## config.mk

```make
export PLATFORM = ihp-sg13g2
export DESIGN_NAME = intc_ctrl
export DESIGN_NICKNAME = d
export VERILOG_FILES = /design/src/rtl/intc_ctrl.sv
export SDC_FILE = /design/constraint.sdc
export NUM_CORES = 1
export LEC_CHECK = 0
export BUFFER_PORTS_ARGS = -buffer_cell sg13g2_buf_2
export CAP_MARGIN = 20
export CORE_MARGIN = 35
export CORE_UTILIZATION = 39
export CTS_BUF_LIST = sg13g2_buf_8 sg13g2_buf_16
export DETAILED_ROUTE_END_ITERATION = 7
export GPL_ROUTABILITY_DRIVEN = 0
export PLACE_DENSITY = 0.75
export SKIP_LAST_GASP = 1
export SYNTH_ARGS = -nofsm -noshare
export SYNTH_HDL_FRONTEND = slang
export SYNTH_SLANG_ARGS = --single-unit
```

## constraint.sdc

```tcl
create_clock -name clk -period 0.85 [get_ports clk]
set_input_delay 0.17 -clock clk [delete_from_list [all_inputs] [get_ports clk]]
set_output_delay 0.17 -clock clk [all_outputs]
set_load 0.05 [all_outputs]
```

## src/rtl/intc_ctrl.sv

```systemverilog
// intc_ctrl: memory-mapped interrupt controller with per-source mask, edge/level select and a claim register.
// Optional build macro INTC_SYNC_EN adds a 2-flop synchronizer ahead of the source sample register.
module intc_ctrl #(
   parameter int unsigned N_SRC    = 6,
   parameter logic [7:0]  MASK_RST = 8'h00,
   parameter logic [7:0]  EDGE_RST = 8'h00
) (
   input  logic             clk,
   input  logic             reset,
   input  logic [N_SRC-1:0] src_irq,
   input  logic [29:0]      Addr,
   input  logic             WE,
   input  logic [31:0]      Din,
   output logic [31:0]      Dout,
   output logic [N_SRC-1:0] hwint,
   output logic             irq
);

   typedef enum logic [1:0] {
      REG_PEND  = 2'd0,
      REG_MASK  = 2'd1,
      REG_EDGE  = 2'd2,
      REG_CLAIM = 2'd3
   } reg_sel_e;

   // Index of the lowest set bit; index 0 wins. Returns 0 for an all-zero vector.
   function automatic logic [2:0] lowest_idx(input logic [N_SRC-1:0] v);
      logic [2:0] idx;
      idx = 3'd0;
      for (int i = N_SRC - 1; i >= 0; i--) begin
         idx = v[i] ? 3'(i) : idx;
      end
      return idx;
   endfunction

   logic [N_SRC-1:0] cur_q;
   logic [N_SRC-1:0] prev_q;
   logic [N_SRC-1:0] pend_q, pend_d;
   logic [N_SRC-1:0] mask_q, mask_d;
   logic [N_SRC-1:0] edge_q, edge_d;
   logic [N_SRC-1:0] sample_s;
   logic [N_SRC-1:0] rise_s;
   logic [N_SRC-1:0] clr_s;
   logic [31:0]      claim_s;
   reg_sel_e         sel_s;
   logic             wr_pend_s;
   logic             wr_mask_s;
   logic             wr_edge_s;
   logic             wr_claim_s;
   logic             unused_s;

   assign unused_s = ^{Addr[29:2], Din[31:N_SRC]};

`ifdef INTC_SYNC_EN
   logic [N_SRC-1:0] sync1_q;
   logic [N_SRC-1:0] sync2_q;

   // Two-stage synchronizer for sources that are asynchronous to clk.
   always_ff @(posedge clk or negedge reset) begin
      if (!reset) begin
         sync1_q <= {N_SRC{1'b0}};
         sync2_q <= {N_SRC{1'b0}};
      end else begin
         sync1_q <= src_irq;
         sync2_q <= sync1_q;
      end
   end

   assign sample_s = sync2_q;
`else
   assign sample_s = src_irq;
`endif

   // Register address decode and write strobes.
   always_comb begin
      sel_s      = reg_sel_e'(Addr[1:0]);
      wr_pend_s  = WE && (sel_s == REG_PEND);
      wr_mask_s  = WE && (sel_s == REG_MASK);
      wr_edge_s  = WE && (sel_s == REG_EDGE);
      wr_claim_s = WE && (sel_s == REG_CLAIM);
   end

   // Per-source clear requests from PEND W1C and CLAIM acknowledge; out-of-range ids match no bit.
   always_comb begin
      clr_s = {N_SRC{1'b0}};
      for (int i = 0; i < N_SRC; i++) begin
         clr_s[i] = (wr_pend_s && Din[i]) || (wr_claim_s && (Din[2:0] == 3'(i)));
      end
   end

   assign rise_s = cur_q & ~prev_q;

   // Pending next state: level sources mirror the sample, edge sources latch rises and a rise beats a clear.
   always_comb begin
      pend_d = pend_q;
      for (int i = 0; i < N_SRC; i++) begin
         if (edge_q[i]) begin
            pend_d[i] = rise_s[i] | (pend_q[i] & ~clr_s[i]);
         end else begin
            pend_d[i] = cur_q[i];
         end
      end
   end

   // MASK and EDGE next state.
   always_comb begin
      mask_d = mask_q;
      edge_d = edge_q;
      if (wr_mask_s) begin
         mask_d = Din[N_SRC-1:0];
      end else begin
         mask_d = mask_q;
      end
      if (wr_edge_s) begin
         edge_d = Din[N_SRC-1:0];
      end else begin
         edge_d = edge_q;
      end
   end

   // State registers; prev starts at 0 so a source high at release reads as a rise.
   always_ff @(posedge clk or negedge reset) begin
      if (!reset) begin
         cur_q  <= {N_SRC{1'b0}};
         prev_q <= {N_SRC{1'b0}};
         pend_q <= {N_SRC{1'b0}};
         mask_q <= MASK_RST[N_SRC-1:0];
         edge_q <= EDGE_RST[N_SRC-1:0];
      end else begin
         cur_q  <= sample_s;
         prev_q <= cur_q;
         pend_q <= pend_d;
         mask_q <= mask_d;
         edge_q <= edge_d;
      end
   end

   assign hwint   = pend_q & mask_q;
   assign irq     = |hwint;
   assign claim_s = {irq, 28'h000_0000, lowest_idx(hwint)};

   // Read mux; reads reflect current register contents only.
   always_comb begin
      Dout = 32'h0000_0000;
      case (sel_s)
         REG_PEND:  Dout = {{(32 - N_SRC){1'b0}}, pend_q};
         REG_MASK:  Dout = {{(32 - N_SRC){1'b0}}, mask_q};
         REG_EDGE:  Dout = {{(32 - N_SRC){1'b0}}, edge_q};
         REG_CLAIM: Dout = claim_s;
         default:   Dout = 32'h0000_0000;
      endcase
   end

endmodule

```

==> results of run 1 <==
## kinds of logic (layout without fill, tap and decap cells)
group | Yosys count | after routing | share of synthesized area
AOI/OAI and AO/OA | 26 | 26 | 0.109
buffers and inverters | 36 | 96 | 0.108
DFF | 30 | 30 | 0.544
muxes | 12 | 12 | 0.0879
other | 1 | 25 | 0.00268
and+or+nand+nor | 47 | 47 | 0.148
## worst register-to-register path, stage delays in order, from the launching register on
cell and delay (ps):
dfrbpq_1 180, buf_2 90, buf_1 70, buf_1 60, nand2_1 50, a221oi_1 90
a21o_1 100
## where the power goes
| group | total, mW | switching (mW) | internal, mW |
|---|---|---|---|
| Clock | 1.17 | 0.386 | 0.781 |
| Sequential | 2.18 | 0.0711 | 2.10 |
| Combinational | 1.10 | 0.626 | 0.474 |
| Total | 4.44 | 1.08 | 3.36 |
## registers in the layout, indices dropped and copies added, names as in the netlist
signal and cells:
cur_q 6, edge_q 6, mask_q 6, pend_q 6
prev_q 6
## cell usage in the layout (no fill, tap or decap)
cell and instances:
inv_2 2, buf_2 22, and2_2 3, nor3_1 1
buf_1 35, dfrbpq_1 24, buf_4 8, a21o_1 6
buf_8 21, a21oi_2 2, inv_1 7, dfrbpq_2 6
inv_4 1, nor2b_2 3, mux2_1 11, nand2_1 21
nand2_2 5, nand3_1 2, a21oi_1 1, nor2_1 1
o21ai_1 8, nor2_2 2, a221oi_1 6, nand4_1 3
a22oi_1 3, nor3_2 4, and2_1 1, mux4_1 1
tielo 25, nor2b_1 1
## worst paths after layout
path / start / end / cells after the start
max: pend_q[2] / Dout[31] / 5
min: src_irq[2] / cur_q[2] / 1
max reg2reg: pend_q[3] / pend_q[3] / 6
min reg2reg: cur_q[4] / prev_q[4] / 0
max in group asynchronous: reset / pend_q[3] / 2
min in group asynchronous: reset / edge_q[4] / 1
## stage by stage
step / setup WS, ps / hold slack [ps]
CTS: -221 / 82.8
floorplan: -502 / 193
detailed placement: -165 / 199
global route: -307 / 73.9
global placement: -152 / 198
finish: -251 / 90.7
## final cells by class
cell class / instances / area [um^2] / area share
Tie cell: 25 / 181 / 0.0479
Multi-Input combinational cell: 85 / 994 / 0.263
Sequential cell: 30 / 1480 / 0.391
Timing Repair Buffer: 77 / 853 / 0.225
Clock buffer: 9 / 212 / 0.0561
Inverter: 8 / 52.6 / 0.0139
Clock inverter: 2 / 10.9 / 0.00288
## routing by layer
| layer | track usage | part of all wire | vias to the layer above |
|---|---|---|---|
| Metal1 | - | - | 668 |
| Metal2 | 0.0967 | 0.57 | 559 |
| Metal3 | 0.0580 | 0.41 | 16 |
| Metal4 | 0 | 0.016 | 0 |
| Metal5 | 0 | 0 | - |
## timing repair
action | CTS | global route
hold buffers | 0 | 0
cloned | 0 | 0
endpoints found under the hold margin | 0 | 0
gates resized for setup | 27 | 14
setup buffers | 2 | 3
pin swaps | 6 | 8
setup endpoints to repair | 13 | 19
==> metrics.csv, run 1 <==
stage,metric,value,unit
sta,fin worst setup slack,-251,ps
setup_path,crit path launch type,flip-flop,
die,core area,0.00659,mm^2
routing,drt wl/cell,28.4,um
sta,Worst Clk Skew,2.23,ps
sta,Slew headroom,0.924,
synth,Main synth FF type,dfrbpq_1,
synth,Mapped Cells,152,
placement,placed instance area,0.00329,mm^2
setup_path,R2R Setup Slk,100,ps
sta,fmax,0.908,GHz
synth,post-synthesis sequential area ratio,0.544,
pwr,VDD IR max,8120,uV
routing,Metal4 routed wirelength,104,um
global_routing,pin count of the biggest net entering global routing,9,
sta,final setup TNS,-1610,ps
global_routing,Total Routing Usage GR,0.0377,
cts,H-Tree Depth,3,
sta,Final Setup Violations,8,
layout,P&R area growth vs syn,40.0,%
run,max cap viols,0,
cts,clock root cell,buf_8,
die,Boundary Pins,110,
placement,post-DP HPWL,5.39,mm
die,die height,153,um
setup_path,crit path buf inv count,1,
setup_path,Setup CP Type,reg -> out,
sta,Worst-Margin Slew,190,ps
synth,top-count cell post-synth,dfrbpq_1,
cts,Clock Latency Late Sink,170,ps
global_routing,first-pass GRT wire length,9.42,mm
run_status,failing checks,negative setup slack,
layout,Layout Cells excl Fill,236,
synth,Synth area leaders,"dfrbpq_1 54%, mux2_1 7.4%, buf_1 7.0%",
routing,Final Routed Wirelength,6.70,mm
sta,fin. max-slew vios,0,
layout,n_diodes,0,
setup_path,CP arrival,930,ps
cts,CTS max path bufs,2,
routing,Via density,5.27,
synth,Synth top area share,0.544,
sta,RSZ-0062 raised after global routing,true,
die,number of core rows,21,
setup_path,crit end category,output pin,
global_routing,antenna violations before repair,0,
synth,Synth area leader,dfrbpq_1,
layout,fill count,374,
setup_path,CP max-delay cell,dfrbpq_2,
layout,share of cells above drive strength 1,0.335,
synth,"top cells by count, synth","30 x dfrbpq_1, 26 x buf_1, 25 x nand2_1",
die,chip width,153,um
cts,Worst-path clk slew,30,ps
cts,CTS Buf Count,9,
routing,routed wl Metal3,2.77,mm
worst_hold_path,Tightest Hold Check Type,in -> reg,
global_routing,GRT Residual Overflow,0,
global_routing,number of global-route vias before repair,1322,
layout,Nets,307,
pwr,Final Total Pwr,4.44,mW
pwr,PD cells,1170,mW/mm^2
synth,Yosys cell types,24,
synth,Seq cells post-synth,30,
placement,DP Cell Count,220,
die,Die ar.,0.0235,mm^2
placement,I/O Buffers,30,
routing,drt pass-1 iters,4,
routing,"antenna viol nets, final",0,
cts,CTS tree,built,
sta,post-layout min period,1100,ps
synth,Syn. warnings,1,
sta,"Hold Violations, Final",0,
setup_path,peak per-stage delay on the critical path,180,ps
routing,# DRC,0,
routing,routed vias,1243,
run_status,status,"complete, but fails checks",
pwr,leakage power,201,nW
layout,Final Instance Area,0.00378,mm^2
synth,Mapped Area,0.00270,mm^2
die,Tapcell Cnt,0,
sta,fin crit share,1.30,
setup_path,CP max FO,3,
cts,CTS sink cnt,30,
die,Initial Utilization,0.410,
setup_path,"Data required, critical path",680,ps
setup_path,CP cell instances,and2_2 > nor2_2 > nand4_1 > nor2b_2 > buf_8,
synth,Mean Syn Cell Area,17.8,um^2
setup_path,Crit path max-delay family,simple AND/OR/NAND/NOR gates,
routing,DR iter-0 viols,56,
sta,max-fanout violation count,0,
layout,fin util,0.574,
routing,Metal2 WL,3.82,mm
Power figures use the tool's default switching activity.
==> run 2: changes to the inputs <==
BUFFER_PORTS_ARGS = -buffer_cell sg13g2_buf_4   (was -buffer_cell sg13g2_buf_2)
==> run 2 against run 1 <==
The flow still finishes with violations (negative setup slack). Clock-buffer cell count unchanged. Via count shrank 4.2%. Final area hardly changed. First-iteration DRC count decreased by 41%. Sequential power about the same. Clock power hardly changed. Die area stayed put. Clock skew decreased by 1.5 ps. Sequential share of layout area hardly changed. Combinational power barely moved. Wire length fell by 7.1%. Non-clock buffer count is 5 lower.
==> metrics.csv, run 2 (synthesized netlist as in run 1, its figures left out) <==
stage,metric,value,unit,change
cts,clock root cell,buf_8,,
routing,Final Routed Wirelength,6.22,mm,-7.1%
routing,drt wl/cell,26.9,um,-5.1%
pwr,VDD IR max,14600,uV,+79%
cts,H-Tree Depth,3,,unchanged
layout,most frequent cells in the layout,"29 x buf_1, 25 x tielo, 24 x dfrbpq_1",,
layout,Layout Cells excl Fill,231,,-2.1%
run_status,failing checks,negative setup slack,,
layout,fill count,353,,-5.6%
sta,fin. max-slew vios,0,,unchanged
setup_path,Crit path max-delay family,simple AND/OR/NAND/NOR gates,,
sta,Final Setup Violations,8,,unchanged
setup_path,CP max-delay cell,dfrbpq_2,,
run,max cap viols,0,,unchanged
routing,# DRC,0,,unchanged
pwr,sequential share of power,0.493,,+0.003
run_status,status,"complete, but fails checks",,
placement,I/O Buffers,30,,unchanged
setup_path,crit path buf inv count,2,,+1
pwr,sw frac,0.239,,-0.00482
die,die height,153,um,unchanged
cts,CTS Buf Count,9,,unchanged
setup_path,CP arrival,930,ps,about the same
sta,fin worst setup slack,-248,ps,+3.43 ps
routing,routed vias,1191,,-4.2%
pwr,Gate power share,0.245,,-0.003
pwr,switching power,1.06,mW,-2.3%
placement,placed instance area,0.00340,mm^2,+3.2%
sta,fmax,0.911,GHz,+0.31%
sta,RSZ-0062 raised after global routing,true,,
pwr,PD cells,1170,mW/mm^2,-0.26%
layout,Multi-input gate area,980,um^2,-1.5%
cts,CTS sink cnt,30,,unchanged
global_routing,pin count of the biggest net entering global routing,9,,unchanged
cts,CTS max path bufs,2,,unchanged
sta,Worst-Margin Slew,216,ps,+25.6 ps
sta,Slew headroom,0.914,,-0.0102
routing,DR iter-0 viols,33,,-41%
die,core area,0.00659,mm^2,unchanged
routing,Metal4 routed wirelength,36,um,-65%
setup_path,R2R Setup Slk,10,ps,-90 ps
layout,Nets,302,,-1.6%
pwr,P_int,3.37,mW,+0.32%
routing,Via density,5.16,,-2.1%
pwr,clock power share,0.262,,about the same
sta,max-fanout violation count,0,,unchanged
die,number of core rows,21,,unchanged
routing,routed wl Metal3,2.73,mm,-1.5%
die,Die ar.,0.0235,mm^2,unchanged
setup_path,CP max FO,3,,unchanged
placement,DP Cell Count,216,,-1.8%
global_routing,antenna violations before repair,0,,unchanged
setup_path,peak per-stage delay on the critical path,180,ps,about the same
setup_path,"Data required, critical path",680,ps,about the same
cts,Clock Latency Late Sink,160,ps,about the same
global_routing,number of global-route vias before repair,1307,,-1.1%
setup_path,crit path launch type,flip-flop,,
cts,Worst-path clk slew,30,ps,about the same
placement,post-DP HPWL,5.33,mm,-1.1%
cts,CTS tree,built,,
layout,FF+latch area,0.00148,mm^2,unchanged
layout,P&R area growth vs syn,39.9,%,about the same
die,chip width,153,um,unchanged
global_routing,Total Routing Usage GR,0.0368,,-0.000905
layout,"most common cell after layout, fill and taps aside",buf_1,,
pwr,leakage power,205,nW,+1.8%
sta,post-layout min period,1100,ps,-3.43 ps
setup_path,CP cell instances,and2_2 > nor2_2 > buf_2 > nand4_1 > nor2b_2 > buf_8,,
global_routing,first-pass GRT wire length,9.27,mm,-1.7%
routing,"antenna viol nets, final",0,,unchanged
die,Tapcell Cnt,0,,unchanged
sta,"Hold Violations, Final",0,,unchanged
die,Initial Utilization,0.410,,unchanged
setup_path,crit end category,output pin,,
setup_path,Setup CP Type,reg -> out,,
global_routing,GRT Residual Overflow,0,,unchanged
sta,Worst Clk Skew,0.692,ps,-1.54 ps
die,Boundary Pins,110,,unchanged
routing,drt pass-1 iters,4,,unchanged
routing,Metal2 WL,3.46,mm,-9.6%
worst_hold_path,Tightest Hold Check Type,in -> reg,,
layout,Final Instance Area,0.00378,mm^2,about the same
layout,n_diodes,0,,unchanged
sta,fin crit share,1.29,,-0.00403
layout,share of cells above drive strength 1,0.338,,+0.00292
-- run 2: area by class of cell --
class / instances / share of cell area
tie: 25 / 0.0480
sequential: 30 / 0.391
inverter: 8 / 0.0139
clock inverter: 2 / 0.00288
clock buffer: 9 / 0.0561
timing repair buffer: 72 / 0.229
multi-input combinational: 85 / 0.259
-- run 2: routing by layer --
layer / share of wire / track usage
Metal3: 0.44 / 0.0583
Metal2: 0.56 / 0.0922
Metal5: 0 / 0
Metal4: 0.0058 / 0
-- run 2: path summary, 6_finish.rpt --
check | from | to | cells after the start
max in group asynchronous | reset | pend_q[3] | 2
hold / removal | src_irq[5] | cur_q[5] | 1
hold reg to reg | cur_q[5] | prev_q[5] | 0
setup / recovery | pend_q[2] | Dout[31] | 6
min in group asynchronous | reset | prev_q[3] | 1
setup reg to reg | pend_q[5] | pend_q[5] | 7
-- run 2: power by group through the flow --
stage          registers [mW]  clock network [mW]  logic [mW]
2_1_floorplan            2.17                   0       0.610
3_3_place_gp             2.17                   0       0.942
3_5_place_dp             2.18                   0       0.960
4_1_cts                  2.17                1.18        1.04
5_1_grt                  2.20                1.23        1.16
6_report                 2.18                1.16        1.09
-- run 2: through the flow --
step | setup slack, ps | utilization | hold slack, ps | TNS (ps) | power (mW)
after global routing | -307 | 0.574 | 78.2 | -2080 | 4.59
after global placement | -99.9 | 0.515 | 198 | -1300 | 3.12
final | -248 | 0.574 | 94.8 | -1540 | 4.43
after floorplan | -502 | - | 193 | -1260 | 2.78
after CTS | -259 | 0.563 | 86.2 | -1590 | 4.40
after detailed placement | -112 | 0.515 | 197 | -1460 | 3.14
-- run 2: timing repair --
action / in CTS / in global routing
endpoints found under the setup margin: 14 / 14
pin swaps: 9 / 4
gates resized for setup: 12 / 17
hold buffers: 0 / 0
setup buffers: 4 / 2
==> run 3: changes to the inputs <==
CORE_ASPECT_RATIO = 0.9   (was not set)
==> run 3 against run 2 <==
The flow still finishes with violations (negative setup slack). Clock skew increased by 1.3 ps. Critical path type unchanged. First-iteration DRC count increased by 33%. Via count increased by 1.9%.
==> metrics.csv, run 3 (synthesized netlist as in run 1, its figures left out) <==
stage,metric,value,unit,change
die,Die ar.,0.0235,mm^2,about the same
pwr,Final Total Pwr,4.46,mW,+0.71%
routing,"antenna viol nets, final",0,,unchanged
die,Initial Utilization,0.409,,-0.000789
layout,Nets,308,,+2.0%
sta,Hold WS,91.3,ps,-3.47 ps
sta,fin crit share,1.28,,-0.0107
sta,fin. max-slew vios,0,,unchanged
setup_path,crit end category,output pin,,
run_status,status,"complete, but fails checks",,
setup_path,crit path launch type,flip-flop,,
sta,Slew headroom,0.920,,+0.00598
layout,most frequent cells in the layout,"37 x buf_1, 25 x tielo, 24 x dfrbpq_1",,
sta,post-layout min period,1090,ps,-9.06 ps
setup_path,"Data required, critical path",680,ps,about the same
placement,dpl ws,-110,ps,+1.86 ps
placement,post-DP HPWL,5.36,mm,+0.59%
pwr,leakage power,203,nW,-0.73%
cts,Worst-path clk slew,20,ps,about the same
cts,clock root cell,buf_8,,
run,max cap viols,0,,unchanged
layout,P&R area growth vs syn,41.8,%,
global_routing,antenna violations before repair,0,,unchanged
setup_path,CP max-delay cell,dfrbpq_2,,
setup_path,crit path buf inv count,2,,unchanged
die,Boundary Pins,110,,unchanged
sta,Final Setup Violations,9,,+1
cts,CTS Hold Buffers Added,0,,unchanged
cts,CTS Buf Count,9,,unchanged
sta,fmax,0.919,GHz,+0.83%
sta,RSZ-0062 raised after global routing,true,,
layout,Multi-input gate area,982,um^2,+0.18%
routing,drt wl/cell,27.3,um,+1.3%
layout,share of cells above drive strength 1,0.321,,-0.0170
routing,DR iter-0 viols,44,,+33%
cts,CTS max path bufs,2,,unchanged
setup_path,Setup CP Type,reg -> out,,
run_status,failing checks,negative setup slack,,
cts,H-Tree Depth,3,,unchanged
die,Tapcell Cnt,0,,unchanged
worst_hold_path,Tightest Hold Check Type,in -> reg,,
global_routing,GRT Residual Overflow,0,,unchanged
layout,n_diodes,0,,unchanged
die,chip width,158,um,+2.9%
sta,Worst Clk Skew,2.02,ps,+1.33 ps
layout,FF+latch area,0.00148,mm^2,unchanged
layout,"most common cell after layout, fill and taps aside",buf_1,,
layout,fill count,356,,+0.85%
layout,Layout Cells excl Fill,237,,+2.6%
global_routing,pin count of the biggest net entering global routing,9,,unchanged
setup_path,CP max FO,3,,unchanged
sta,max-fanout violation count,0,,unchanged
routing,routed vias,1214,,+1.9%
cts,CTS sink cnt,30,,unchanged
cts,CTS tree,built,,
pwr,VDD IR max,9580,uV,-34%
sta,fin worst setup slack,-239,ps,+9.06 ps
placement,I/O Buffers,30,,unchanged
global_routing,first-pass GRT wire length,9.30,mm,+0.39%
die,number of core rows,20,,-4.8%
placement,DP Cell Count,221,,+2.3%
die,core area,0.00660,mm^2,+0.19%
cts,Clock Latency Late Sink,170,ps,about the same
setup_path,Crit path max-delay family,simple AND/OR/NAND/NOR gates,,
routing,Via density,5.12,,-0.65%
global_routing,number of global-route vias before repair,1341,,+2.6%
layout,fin util,0.580,,+0.00659
global_routing,Total Routing Usage GR,0.0377,,+0.000860
setup_path,CP arrival,920,ps,about the same
routing,drt pass-1 iters,4,,unchanged
setup_path,peak per-stage delay on the critical path,180,ps,about the same
pwr,PD cells,1160,mW/mm^2,-0.62%
sta,"Hold Violations, Final",0,,unchanged
sta,Worst-Margin Slew,201,ps,-15.0 ps
routing,# DRC,0,,unchanged
routing,Final Routed Wirelength,6.46,mm,+3.9%
setup_path,CP cell instances,and2_2 > nor2_2 > buf_1 > nand4_1 > nor2b_2 > buf_8,,
die,die height,149,um,-2.8%
==> run 3: worst paths after layout <==
check | cells after the start | from | to | slack [ps]
worst max-delay path | 6 | pend_q[2] | Dout[31] | -240
worst min-delay path | 1 | src_irq[4] | cur_q[4] | 90
worst max register to register | 6 | pend_q[3] | pend_q[3] | 110
worst min register to register | 0 | cur_q[2] | prev_q[2] | 210
max in group asynchronous | 2 | reset | pend_q[5] | 450
min in group asynchronous | 1 | reset | cur_q[2] | 210
==> run 3: area by class of cell <==
type | count | area share
flip-flops and latches | 30 | 0.386
multi-input cells | 85 | 0.256
repair buffers | 78 | 0.239
clock buffers | 9 | 0.0554
tie cells | 25 | 0.0473
inverters | 8 | 0.0137
clock inverters | 2 | 0.00284
==> run 3: through the flow <==
stage | TNS, ps | instance area, um^2
after floorplan | -1260 | 2930
after global placement | -1500 | 3430
after detailed placement | -1530 | 3430
after CTS | -1570 | 3750
after global routing | -2140 | 3830
final | -1490 | 3830
==> run 3: report_power, final <==
group / internal (mW) / switching (mW)
clock: 0.781 / 0.389
combinational: 0.497 / 0.611
sequential: 2.10 / 0.0775
==> run 3: per-layer routing <==
metal | share of wire | wire length, um | track usage
Metal2 | 0.56 | 3620 | 0.0907
Metal3 | 0.43 | 2780 | 0.0626
Metal4 | 0.0093 | 60 | 0
Metal5 | 0 | 0 | 0
==> run 3: worst register-to-register path, stage delays in order (launching register included) <==
cell and delay [ps]:
dfrbpq_1 170, buf_1 60, buf_2 80, buf_1 70
nand2_1 50, a221oi_1 90, a21o_1 100
==> run 3: what timing repair did <==
item | CTS | global route
setup buffers | 2 | 5
gates resized for setup | 16 | 12
pin swaps | 6 | 6
endpoints found under the setup margin | 12 | 14
